File: src/rtl/sync_fifo_flags.sv
// sync_fifo_flags: single-clock parametrised FIFO with occupancy count,
// almost-full/almost-empty thresholds, sticky overflow/underflow flags and
// a synchronous clear.
//
// Build option: define SYNC_FIFO_FWFT_EN for first-word-fall-through reads
// (data_out shows mem[rd_ptr] combinationally, r_en pops). Without it,
// data_out is a register loaded on each accepted read (1-cycle latency).
//
// Flags and count are registered and always derived from the next count,
// never from pointer comparison, so full/empty are unambiguous across wrap.

module sync_fifo_flags #(
    parameter int unsigned DATA_WIDTH    = 8,
    parameter int unsigned DEPTH         = 16,
    parameter int unsigned AFULL_THRESH  = DEPTH - 2,
    parameter int unsigned AEMPTY_THRESH = 1,
    localparam int unsigned ADDR_W       = $clog2(DEPTH),
    localparam int unsigned CNT_W        = ADDR_W + 1
) (
    input  logic                  clk,
    input  logic                  rst_n,
    input  logic                  clr,
    input  logic                  w_en,
    input  logic [DATA_WIDTH-1:0] data_in,
    input  logic                  r_en,
    output logic [DATA_WIDTH-1:0] data_out,
    output logic                  full,
    output logic                  empty,
    output logic                  almost_full,
    output logic                  almost_empty,
    output logic [CNT_W-1:0]      count,
    output logic                  overflow,
    output logic                  underflow
);

    localparam logic [CNT_W-1:0] CNT_FULL   = CNT_W'(DEPTH);
    localparam logic [CNT_W-1:0] CNT_AFULL  = CNT_W'(AFULL_THRESH);
    localparam logic [CNT_W-1:0] CNT_AEMPTY = CNT_W'(AEMPTY_THRESH);
    localparam logic [CNT_W-1:0] CNT_ONE    = CNT_W'(1);

    logic [DATA_WIDTH-1:0] mem [DEPTH];

    // Pointers carry one extra wrap bit above the array index.
    logic [CNT_W-1:0]  wr_ptr;
    logic [CNT_W-1:0]  rd_ptr;
    logic [ADDR_W-1:0] wr_idx;
    logic [ADDR_W-1:0] rd_idx;

    logic              wr_acc_c;
    logic              rd_acc_c;
    logic [CNT_W-1:0]  count_nxt_c;

    assign wr_idx = wr_ptr[ADDR_W-1:0];
    assign rd_idx = rd_ptr[ADDR_W-1:0];

    // Acceptance from the registered flags, and the occupancy after this edge.
    always_comb begin
        wr_acc_c    = w_en & ~full;
        rd_acc_c    = r_en & ~empty;
        count_nxt_c = count;
        unique case ({wr_acc_c, rd_acc_c})
            2'b10:   count_nxt_c = count + CNT_ONE;
            2'b01:   count_nxt_c = count - CNT_ONE;
            default: count_nxt_c = count;
        endcase
    end

    // Pointers, count, status flags and sticky error flags.
    always_ff @(posedge clk or negedge rst_n) begin
        if (!rst_n) begin
            wr_ptr       <= '0;
            rd_ptr       <= '0;
            count        <= '0;
            full         <= 1'b0;
            empty        <= 1'b1;
            almost_full  <= 1'b0;
            almost_empty <= 1'b1;
            overflow     <= 1'b0;
            underflow    <= 1'b0;
        end else if (clr) begin
            wr_ptr       <= '0;
            rd_ptr       <= '0;
            count        <= '0;
            full         <= 1'b0;
            empty        <= 1'b1;
            almost_full  <= 1'b0;
            almost_empty <= 1'b1;
            overflow     <= 1'b0;
            underflow    <= 1'b0;
        end else begin
            if (wr_acc_c) begin
                wr_ptr <= wr_ptr + CNT_ONE;
            end
            if (rd_acc_c) begin
                rd_ptr <= rd_ptr + CNT_ONE;
            end
            count        <= count_nxt_c;
            full         <= (count_nxt_c == CNT_FULL);
            empty        <= (count_nxt_c == '0);
            almost_full  <= (count_nxt_c >= CNT_AFULL);
            almost_empty <= (count_nxt_c <= CNT_AEMPTY);
            overflow     <= overflow  | (w_en & full);
            underflow    <= underflow | (r_en & empty);
        end
    end

    // Storage array; contents survive clr and reset.
    always_ff @(posedge clk) begin
        if (wr_acc_c && !clr) begin
            mem[wr_idx] <= data_in;
        end
    end

`ifdef SYNC_FIFO_FWFT_EN
    // Head word presented combinationally; meaningless while empty.
    always_comb begin
        data_out = mem[rd_idx];
    end
`else
    // Registered read port: loads the head word on each accepted read.
    always_ff @(posedge clk or negedge rst_n) begin
        if (!rst_n) begin
            data_out <= '0;
        end else if (rd_acc_c && !clr) begin
            data_out <= mem[rd_idx];
        end
    end
`endif

endmodule

File: config.mk
export PLATFORM = asap7
export DESIGN_NAME = sync_fifo_flags
export DESIGN_NICKNAME = d
export VERILOG_FILES = /design/src/rtl/sync_fifo_flags.sv
export SDC_FILE = /design/constraint.sdc
export NUM_CORES = 1
export LEC_CHECK = 0
export ABC_AREA = 1
export BUFFER_PORTS_ARGS = -buffer_cell BUFx3_ASAP7_75t_R
export CORE_AREA = 1 1 15.5 15.7
export CORNER = BC
export CTS_BUF_LIST = BUFx4_ASAP7_75t_R BUFx8_ASAP7_75t_R BUFx16f_ASAP7_75t_R
export DETAILED_ROUTE_END_ITERATION = 10
export DIE_AREA = 0 0 16.5 16.7
export GPL_TIMING_DRIVEN = 0
export PLACE_DENSITY = 0.74
export SLEW_MARGIN = 20
export SYNTH_ARGS = -nofsm -noshare
export SYNTH_HDL_FRONTEND = slang
export SYNTH_SLANG_ARGS = --single-unit
File: constraint.sdc
# times in ps, capacitances in fF
create_clock -name clk -period 291 [get_ports clk]
set_input_delay 29.1 -clock clk [delete_from_list [all_inputs] [get_ports clk]]
set_output_delay 29.1 -clock clk [all_outputs]
set_load 2 [all_outputs]
==> results of run 1 <==
flip-flops by register name (all words and copies together) (netlist names):
register and cells:
almost_full 1, almost_empty 1, empty 1, count 5
underflow 1, full 1, data_out 8, rd_ptr 4
overflow 1, mem 128, wr_ptr 4
worst reg2reg max path, stage delays in order (launching register included):
cell	delay (ps)
DFFASRHQNx1_ASAP7_75t_R	49
NAND2x2_ASAP7_75t_R	25
INVx1_ASAP7_75t_R	27
NOR2x2_ASAP7_75t_R	16
INVx1_ASAP7_75t_R	15
AO21x1_ASAP7_75t_R	21
FAx1_ASAP7_75t_R	44
NAND2x1_ASAP7_75t_R	15
NAND2x1_ASAP7_75t_R	16
AOI21x1_ASAP7_75t_R	15
NAND2x1_ASAP7_75t_R	12
OAI21x1_ASAP7_75t_R	10
layout make-up:
cell class	instances	area (sq um)
inverter	94	4.17
tie	27	1.18
buffer	52	4.46
fill	1090	82.1
clock buffer	21	5.93
clock inverter	11	1.04
tap	108	3.15
timing repair buffer	57	4.61
multi-input combinational	556	56.8
sequential	155	47.6
worst min path at each step:
stage / from / end / slack (ps) / cells after the start
2_1_floorplan: rst_n / almost_empty / 3 / 0
3_3_place_gp: rst_n / almost_full / 37 / 1
3_5_place_dp: rst_n / almost_full / 37 / 1
4_1_cts: r_en / underflow / 0.4 / 5
5_1_grt: data_in[2] / mem[3][2] / 0.2 / 4
6_report: data_in[2] / mem[2][2] / 3 / 4
kinds of logic after synthesis:
logic type,count (synthesis)
AOI/OAI and AO/OA,303
xor gates and xnor gates,4
and+or+nand+nor,247
other,1
DFF,155
buffers and inverters,146
adders and majority gates,2
layer usage:
layer / up-vias / GRT usage, % / wire length (microns)
M6: 0 / 0 / 0
M4: 28 / 2.77 / 193
M3: 342 / 19.3 / 1050
M5: 0 / 1.79 / 28
M2: 4084 / 25.7 / 932
M1: 2953 / - / -
M7: - / 0 / 0
what timing repair did:
item	in CTS	in global routing
endpoints found under the hold margin	166	2
hold buffers	24	2
resized for setup	0	0
where the power goes:
part	internal, mW	leakage [nW]	switching [mW]
combinational	0.430	55.4	0.551
sequential	0.984	21.2	0.0778
clock	0.625	6.72	0.384
cell usage in the layout, fill, tap and decap left out:
cell type,netlist,routed
DFFHQNx1_ASAP7_75t_R,128,128
OR3x1_ASAP7_75t_R,1,1
AO32x1_ASAP7_75t_R,1,1
INVx5_ASAP7_75t_R,0,6
AND3x4_ASAP7_75t_R,3,3
OAI21x1_ASAP7_75t_R,57,57
NOR2x2_ASAP7_75t_R,2,2
BUFx16f_ASAP7_75t_R,0,17
BUFx4_ASAP7_75t_R,0,3
INVx2_ASAP7_75t_R,4,6
BUFx8_ASAP7_75t_R,0,1
AOI21x1_ASAP7_75t_R,35,35
XNOR2x2_ASAP7_75t_R,1,1
AND3x1_ASAP7_75t_R,8,8
AOI22x1_ASAP7_75t_R,8,8
NOR3x1_ASAP7_75t_R,8,8
XOR2x2_ASAP7_75t_R,3,3
INVx1_ASAP7_75t_R,90,90
OA21x2_ASAP7_75t_R,105,105
AND2x2_ASAP7_75t_R,15,15
INVx3_ASAP7_75t_R,0,1
AO21x2_ASAP7_75t_R,10,10
NAND3x1_ASAP7_75t_R,9,9
FAx1_ASAP7_75t_R,2,2
AO21x1_ASAP7_75t_R,87,87
BUFx2_ASAP7_75t_R,34,60
BUFx6f_ASAP7_75t_R,7,7
INVx6_ASAP7_75t_R,0,2
NOR2x1_ASAP7_75t_R,59,59
AND2x4_ASAP7_75t_R,1,1
TIEHIx1_ASAP7_75t_R,1,27
NAND2x1_ASAP7_75t_R,123,123
NAND2x2_ASAP7_75t_R,18,18
BUFx3_ASAP7_75t_R,11,42
DFFASRHQNx1_ASAP7_75t_R,27,27
==> results by stage, run 1 <==
Clocking:
- The number of buffers on the longest clock path is 2.
- For this design, the sink count on the clock tree is 155.
- After clock tree synthesis, the clock-pin slew on the worst setup and hold paths is 13 ps.
- The buffer type at the clock tree root is BUFx4_ASAP7_75t_R.
- The post-CTS setup repair buffer count is 0.
- The number of clock buffers added by TritonCTS is 17.
- The clock latency of the later-clocked register in the worst-skew pair is between 80 and 90 ps.
- TritonCTS built the clock tree.
- The H-tree generated during clock tree synthesis spans 4 levels.

Critical path:
- The critical path contains buffers and inverters numbering 2 combined.
- STA classifies the critical path endpoint as a flip-flop.
- Grouping stages by cell kind, the critical path spends the most delay in simple AND/OR/NAND/NOR gates.
- In this run the critical register-to-register path is launched from full.
- The worst setup path is launched from a flip-flop.
- For the worst setup path, the data required time is approximately 360 ps.
- The maximum net fanout on the critical path is 8.
- On the worst path, the slowest cell contributes a delay of 49 ps.
- The endpoint identified for the worst register-to-register timing path is empty.
- For the worst flop-to-flop path, the logic depth is 11.
- Counting stages on the worst path, the most repeated cell is NAND2x1_ASAP7_75t_R.
- The worst register-to-register path has a setup slack of between 10 and 15 ps.
- The most critical setup path has its endpoint at empty.
- Counting buffers and inverters, the worst setup path is 11 cells deep.
- The data arrival time at the worst-slack endpoint is between 300 and 400 ps.
- The critical path starts at full.
- The critical path class is reg2reg.
- Among all stages on the critical path, the largest delay is contributed by DFFASRHQNx1_ASAP7_75t_R.
- Walking the worst path, the cells encountered are NAND2x2 > INVx1 > NOR2x2 > INVx1 > AO21x1 > FAx1 > NAND2x1 > NAND2x1 > AOI21x1 > NAND2x1 > OAI21x1.

Floorplanning:
- The initial core utilization is 53.6%.
- The area of the core is roughly 210 sq um.
- The die area is approximately 280 sq um.
- The y dimension of the die is between 15 and 20 microns.
- The x dimension of the die is 16.5 microns.
- Row generation in the floorplan step produced between 50 and 60 rows.
- For this design the top-level I/O count stands at 32.

Route:
- The count of TritonRoute iterations in the first routing pass is 4.
- The final route contains ~7,400 vias.
- In this run, the number of DRC markers left after iteration 0 of detailed routing was about 100.
- After detailed routing, the average wire length per cell comes to between 2 and 2.5 microns.
- The total wirelength of the detailed-routed design is 2210 microns.
- The final routed DRC violation total is 0.
- The post-detailed-route count of antenna-violating nets is 0.
- The via-per-instance ratio is approximately 6.9.

Logic synthesis:
- The dominant cell by count in the synthesized netlist is DFFHQNx1_ASAP7_75t_R.
- The complex-gate fraction of the synthesized area is approximately 28%.
- Of the total synthesized cell area, the portion taken by full adders, half adders and majority gates is less than 1%.
- The basic-gate share of the synthesized area counting and, or, nand and nor cells is about 22%.
- The number of instances in the synthesized netlist is around 860.
- DFFHQNx1_ASAP7_75t_R takes more of the synthesized area than any other cell.
- For this run, the register share of the synthesized area comes to between 40% and 50%.
- The netlist area before placement is approximately 110 sq um.
- By count the netlist is led by 128 x DFFHQNx1_ASAP7_75t_R, 123 x NAND2x1_ASAP7_75t_R, 105 x OA21x2_ASAP7_75t_R, 90 x INVx1_ASAP7_75t_R, 87 x AO21x1_ASAP7_75t_R.
- Sorting the synthesized cells by area gives the leading types as DFFHQNx1_ASAP7_75t_R 33%, NAND2x1_ASAP7_75t_R 9.5%, OA21x2_ASAP7_75t_R 9.5%.
- A synthesized cell averages 0.132 sq um.
- The synthesized design contains 155 register bits.
- The main combinational cell family by area after synthesis is compound AO/OA/AOI/OAI gates.
- The most frequently used flop master after synthesis is DFFHQNx1_ASAP7_75t_R.
- Summing the areas of all xor and xnor instances in the mapped netlist gives less than 1% of the synthesized area.
- The number of different library cells in the post-synthesis netlist is 29.
- After synthesis, the largest area contributor takes up around 33% of total cell area.
- For this run, the number of Yosys warnings is 1.
- The async set or reset register ratio after synthesis is between 10% and 20%.

STA:
- The final setup skew is 7.46 ps.
- The number of failing hold endpoints at the final stage is 0.
- Across all setup checks in the final design, the least slack found is ~13 ps.
- The total negative setup slack is 0 ps.
- The worst hold margin is about 2.6 ps.
- The number of max-slew violations in the final report is 0.
- The transition at the pin with the smallest max-transition slack is ~96 ps.
- Measured against its own limit, the worst slew margin works out to 70.0%.
- Setup repair after global routing left no endpoint under its margin.
- The setup-violating endpoint count in the final report is 0.
- The worst path in the final design needs a cycle of roughly 280 ps, including I/O delays and setup.
- Timing would allow up to ~3600 MHz.
- The share of the cycle needed by the critical path after routing is between 90% and 100%.

Flow run:
- Across the run, the number of max-cap violations was 0.

GRT:
- The maximum number of pins on one net before global-route repair is 28.
- The number of global-route vias before repair came to between 6,000 and 7,000.
- The first global-routing pass estimated 3470 microns of wire.
- The overall overflow remaining after global route is 0.
- The total routing resource utilization after global routing is 10.1%.

Placed design:
- Timing analysis after detailed placement gives a worst setup slack of 14.6 ps.
- The total half-perimeter wirelength after legalization and detailed placement is around 1600 microns.
- At the end of routability-driven placement, the weighted congestion stood at between 0.5 and 0.6.
- The total placed cells including tap cells is between 1,000 and 1,500.
- Input and output buffers added on the ports amount to 31.
- Summing all placed instances gives a cell area of roughly 120 sq um.

Layout:
- The area growth from synthesis to layout is 14.0%.
- The final standard cell utilization of the core is about three fifths.
- The post-layout instance count excluding filler cells is around 1,100.
- At the end of the flow, the number of nets in the layout was slightly below 1,000.
- The final design area excluding fillers is ~130 sq um.
- Cells with a size suffix above 1 make up a little under a third of the layout.
- The number of antenna diodes in the final layout is 0.

Hold path:
- The tightest min-delay check is of the in2reg type.

Power:
- The overall power after layout is between 3 and 4 mW.
- The analysis attributes to cell leakage a power of between 80 and 90 nW.
- Dividing total power by cell area gives a power density of between 20,000 and 25,000 nW/um^2.
- IR analysis of the VDD net gives a maximum drop of ~7600 uV.

Status:
- The run finished with clean final reports.
Power figures use the tool's default switching activity.
==> run 2: changes to the inputs <==
Settings changed: CELL_PAD_IN_SITES_DETAIL_PLACEMENT set to 1, CELL_PAD_IN_SITES_GLOBAL_PLACEMENT set to 1, CORE_AREA 1 1 15.5 15.7 to 1 1 16.2 16.4, DIE_AREA 0 0 16.5 16.7 to 0 0 17.2 17.4, PLACE_DENSITY 0.74 to 0.82.
==> results by stage, run 2 (synthesized netlist as in run 1, its figures left out) <==
Layout:
- Leaving out fill and tap cells, the most frequent cells in the layout are 128 x DFFHQNx1_ASAP7_75t_R, 123 x NAND2x1_ASAP7_75t_R, 105 x OA21x2_ASAP7_75t_R.
- The filler cell count came to 1,589 (+46%).
- The flip-flop count of the largest register, all copies and words added is 128 (unchanged).
- The area growth from synthesis to layout is 14.2%.
- The top register by number of flip-flops is mem.
- The proportion of layout cells with a drive suffix above 1 is 31.2% (+0.032 points).
- The largest registers in the layout are mem x128, data_out x8, count x5.
- The register area is 47.6 sq um (unchanged).
- The leading cell type in the layout, fill and taps excluded is DFFHQNx1_ASAP7_75t_R.
- The area of the multi-input gates is 56.8 sq um (unchanged).
- The number of diodes came to 0 (unchanged).
- The final layout net count came to 975 (unchanged).

STA:
- The number of max-slew violations in the final report is 0 (unchanged).
- The final worst-path setup slack is 19.3 ps (+5.92 ps).
- The transition at the pin with the smallest max-transition slack is 97.5 ps (+1.35 ps).
- Setup repair after global routing left no endpoint under its margin.
- The share of the cycle needed by the critical path after routing is 93.4% (-2.0 points).
- The total negative setup slack is 0 ps (unchanged).
- The number of failing hold endpoints at the final stage is 0 (unchanged).
- The normalized max-slew margin was 69.5% (-0.42 points).
- The final setup skew is 5.39 ps (-2.07 ps).
- The setup-violating endpoint count in the final report is 0 (unchanged).
- The final period demand of the worst path is 272 ps (-5.92 ps).
- The worst hold margin is 4.12 ps (+1.56 ps).
- The maximum clock frequency came to 3680 MHz (+2.2%).

GRT:
- The M2 track demand over resource in global routing came to 24.5% (-1.1 points).
- The number of global-route vias before repair is 7,106 (+5.5%).
- The M3 track demand over resource in global routing was 20.2% (+0.88 points).
- The maximum number of pins on one net before global-route repair came to 28 (unchanged).
- The most crowded layer after global routing is M2.
- The overall overflow remaining after global route came to 0 (unchanged).
- The M4 capacity usage during global routing came to 1.74% (-1.0 points).
- The total routing resource utilization after global routing is 9.96% (-0.13 points).
- The global-route wire length before repair is 3740 microns (+7.7%).

Critical path:
- In this design, the critical path's most frequently occurring cell is NAND2x1_ASAP7_75t_R.
- The number of cells on the critical path came to 11 (unchanged).
- The critical path is of the reg2reg type.
- The number of cells on the worst reg-to-reg path is 11 (unchanged).
- For this design, the slowest cell found on the critical path is DFFASRHQNx1_ASAP7_75t_R.
- The startpoint type of the worst setup path is a flip-flop.
- Traced cell by cell, the critical path runs through NAND2x2 > INVx2 > NOR2x2 > INVx1 > AO21x1 > FAx1 > NAND2x1 > NAND2x1 > AOI21x1 > NAND2x1 > OAI21x1.
- The slack of the worst reg-to-reg path is 19 ps (+6 ps).
- The cell family contributing the most delay on the critical path is simple AND/OR/NAND/NOR gates.
- The data arrival time at the worst-slack endpoint is 336 ps (-7 ps).
- The maximum net fanout on the critical path came to 8 (unchanged).
- The longest individual stage delay on the worst path is 49 ps (about the same).
- The startpoint of the lowest-slack register-to-register path is full.
- STA classifies the critical path endpoint as a flip-flop.
- The data required time of the worst path is 355 ps (about the same).
- The worst setup path startpoint is full.
- The reg-to-reg endpoint is empty.
- The critical path ends at empty.
- The combined buffer and inverter count along the critical path is 2 (unchanged).

Power:
- The total power divided by cell area is 23,800 nW/um^2 (+0.65%).
- The worst IR drop on VDD is 7790 uV (+2.0%).
- The total leakage power was 83.5 nW (+0.23%).

Clocking:
- The clock-pin transition on the worst setup and hold timing paths came to 12 ps (about the same).
- The post-CTS setup repair buffer count is 0 (unchanged).
- The CTS tree is built.
- The buffer type at the clock tree root is BUFx4_ASAP7_75t_R.
- The number of clock sinks is 155 (unchanged).
- The number of H-tree levels is 4 (unchanged).
- The clock latency of the later-clocked register in the worst-skew pair is 79 ps (-2 ps).
- The number of CTS-inserted buffers came to 17 (unchanged).
- The number of buffers on the longest clock path was 2 (unchanged).

Floorplanning:
- The y dimension of the die is 17.4 microns (+4.2%).
- The boundary pin count is 32 (unchanged).
- The area of the core was 229 sq um (+8.7%).
- The die area is 299 sq um (+8.6%).
- The x dimension of the die is 17.2 microns (+4.2%).
- The row count was 56 (+3.7%).
- The initial core utilization is 49.3% (-4.3 points).

Route:
- The starting DRC count in detailed routing was 67 (-36%).
- The routed length on M2 is 1040 microns (+11%).
- The via-per-instance ratio is 6.89 (+0.61%).
- The final routed DRC violation total is 0 (unchanged).
- The M4 layer wire length in the routed design is 153 microns (-21%).
- The post-detailed-route count of antenna-violating nets is 0 (unchanged).
- The average routed wire per standard cell is 2.22 microns (+8.7%).
- The detailed-route via count is 7,473 (+0.89%).
- The sum of M3 wire segment lengths after detailed routing is 1180 microns (+12%).
- The count of TritonRoute iterations in the first routing pass was 3 (-1).
- The total wirelength of the detailed-routed design is 2410 microns (+9.0%).

Placed design:
- The total half-perimeter wirelength after legalization and detailed placement is 1760 microns (+10%).
- The placement-stage worst setup slack is 11.9 ps (-2.64 ps).
- The quantity of I/O buffers inserted on ports was 31 (unchanged).
- The routability congestion estimate from global placement is 0.588 (-0.41%).

Flow run:
- The number of violations of the max-capacitance limit is 0 (unchanged).

Hold path:
- The type of the tightest min-delay check is in2reg.
- The startpoint identified for the worst hold timing path is data_in[3].

Status:
- The run finished with clean final reports.
==> run 2: worst register-to-register path, stage delays in order (launching register included) <==
cell                     delay, ps
DFFASRHQNx1_ASAP7_75t_R         49
NAND2x2_ASAP7_75t_R             26
INVx2_ASAP7_75t_R               20
NOR2x2_ASAP7_75t_R              14
INVx1_ASAP7_75t_R               15
AO21x1_ASAP7_75t_R              23
FAx1_ASAP7_75t_R                44
NAND2x1_ASAP7_75t_R             15
NAND2x1_ASAP7_75t_R             16
AOI21x1_ASAP7_75t_R             14
NAND2x1_ASAP7_75t_R             12
OAI21x1_ASAP7_75t_R             10
==> run 2: per-layer routing <==
metal / part of all wire (%) / up-vias
M1: - / 2952
M2: 43 / 4203
M3: 49 / 286
M4: 6.4 / 32
M5: 1.5 / 0
M6: 0 / 0
M7: 0 / -
==> run 2: worst min path at each step <==
stage,end,cells after the start
2_1_floorplan,almost_empty,0
5_1_grt,mem[2][3],4
3_5_place_dp,count[1],1
3_3_place_gp,count[1],1
4_1_cts,mem[4][3],4
6_report,mem[2][3],4
==> run 2: stage by stage <==
step	power [mW]	instance area, sq um	util (%)	std cells
2_1_floorplan	1.89	114	-	884
3_3_place_gp	2.05	120	52.4	1027
3_5_place_dp	2.06	120	52.4	1027
4_1_cts	3.09	129	56.3	1084
5_1_grt	3.16	129	56.3	1084
6_report	3.08	129	56.3	1084
==> run 2: what timing repair did <==
| item | in CTS | in global routing |
|---|---|---|
| resized for setup | 0 | 1 |
| hold buffers | 26 | 0 |
| endpoints found under the setup margin | 0 | 2 |
| hold endpoints to repair | 166 | 0 |
==> run 2: area by class of cell <==
| type | instances | area share (%) |
|---|---|---|
| multi-input combinational | 556 | 44.0 |
| sequential | 155 | 36.8 |
| clock buffer | 22 | 4.96 |
| timing repair buffer | 57 | 3.57 |
| buffer | 52 | 3.45 |
| inverter | 94 | 3.24 |
| tap | 112 | 2.53 |
| tie | 27 | 0.914 |
| clock inverter | 9 | 0.519 |
==> run 2: power breakdown <==
part,switching (mW),total (mW),internal [mW]
Combinational,0.554,0.986,0.432
Clock,0.370,1.03,0.659
Sequential,0.0790,1.06,0.984
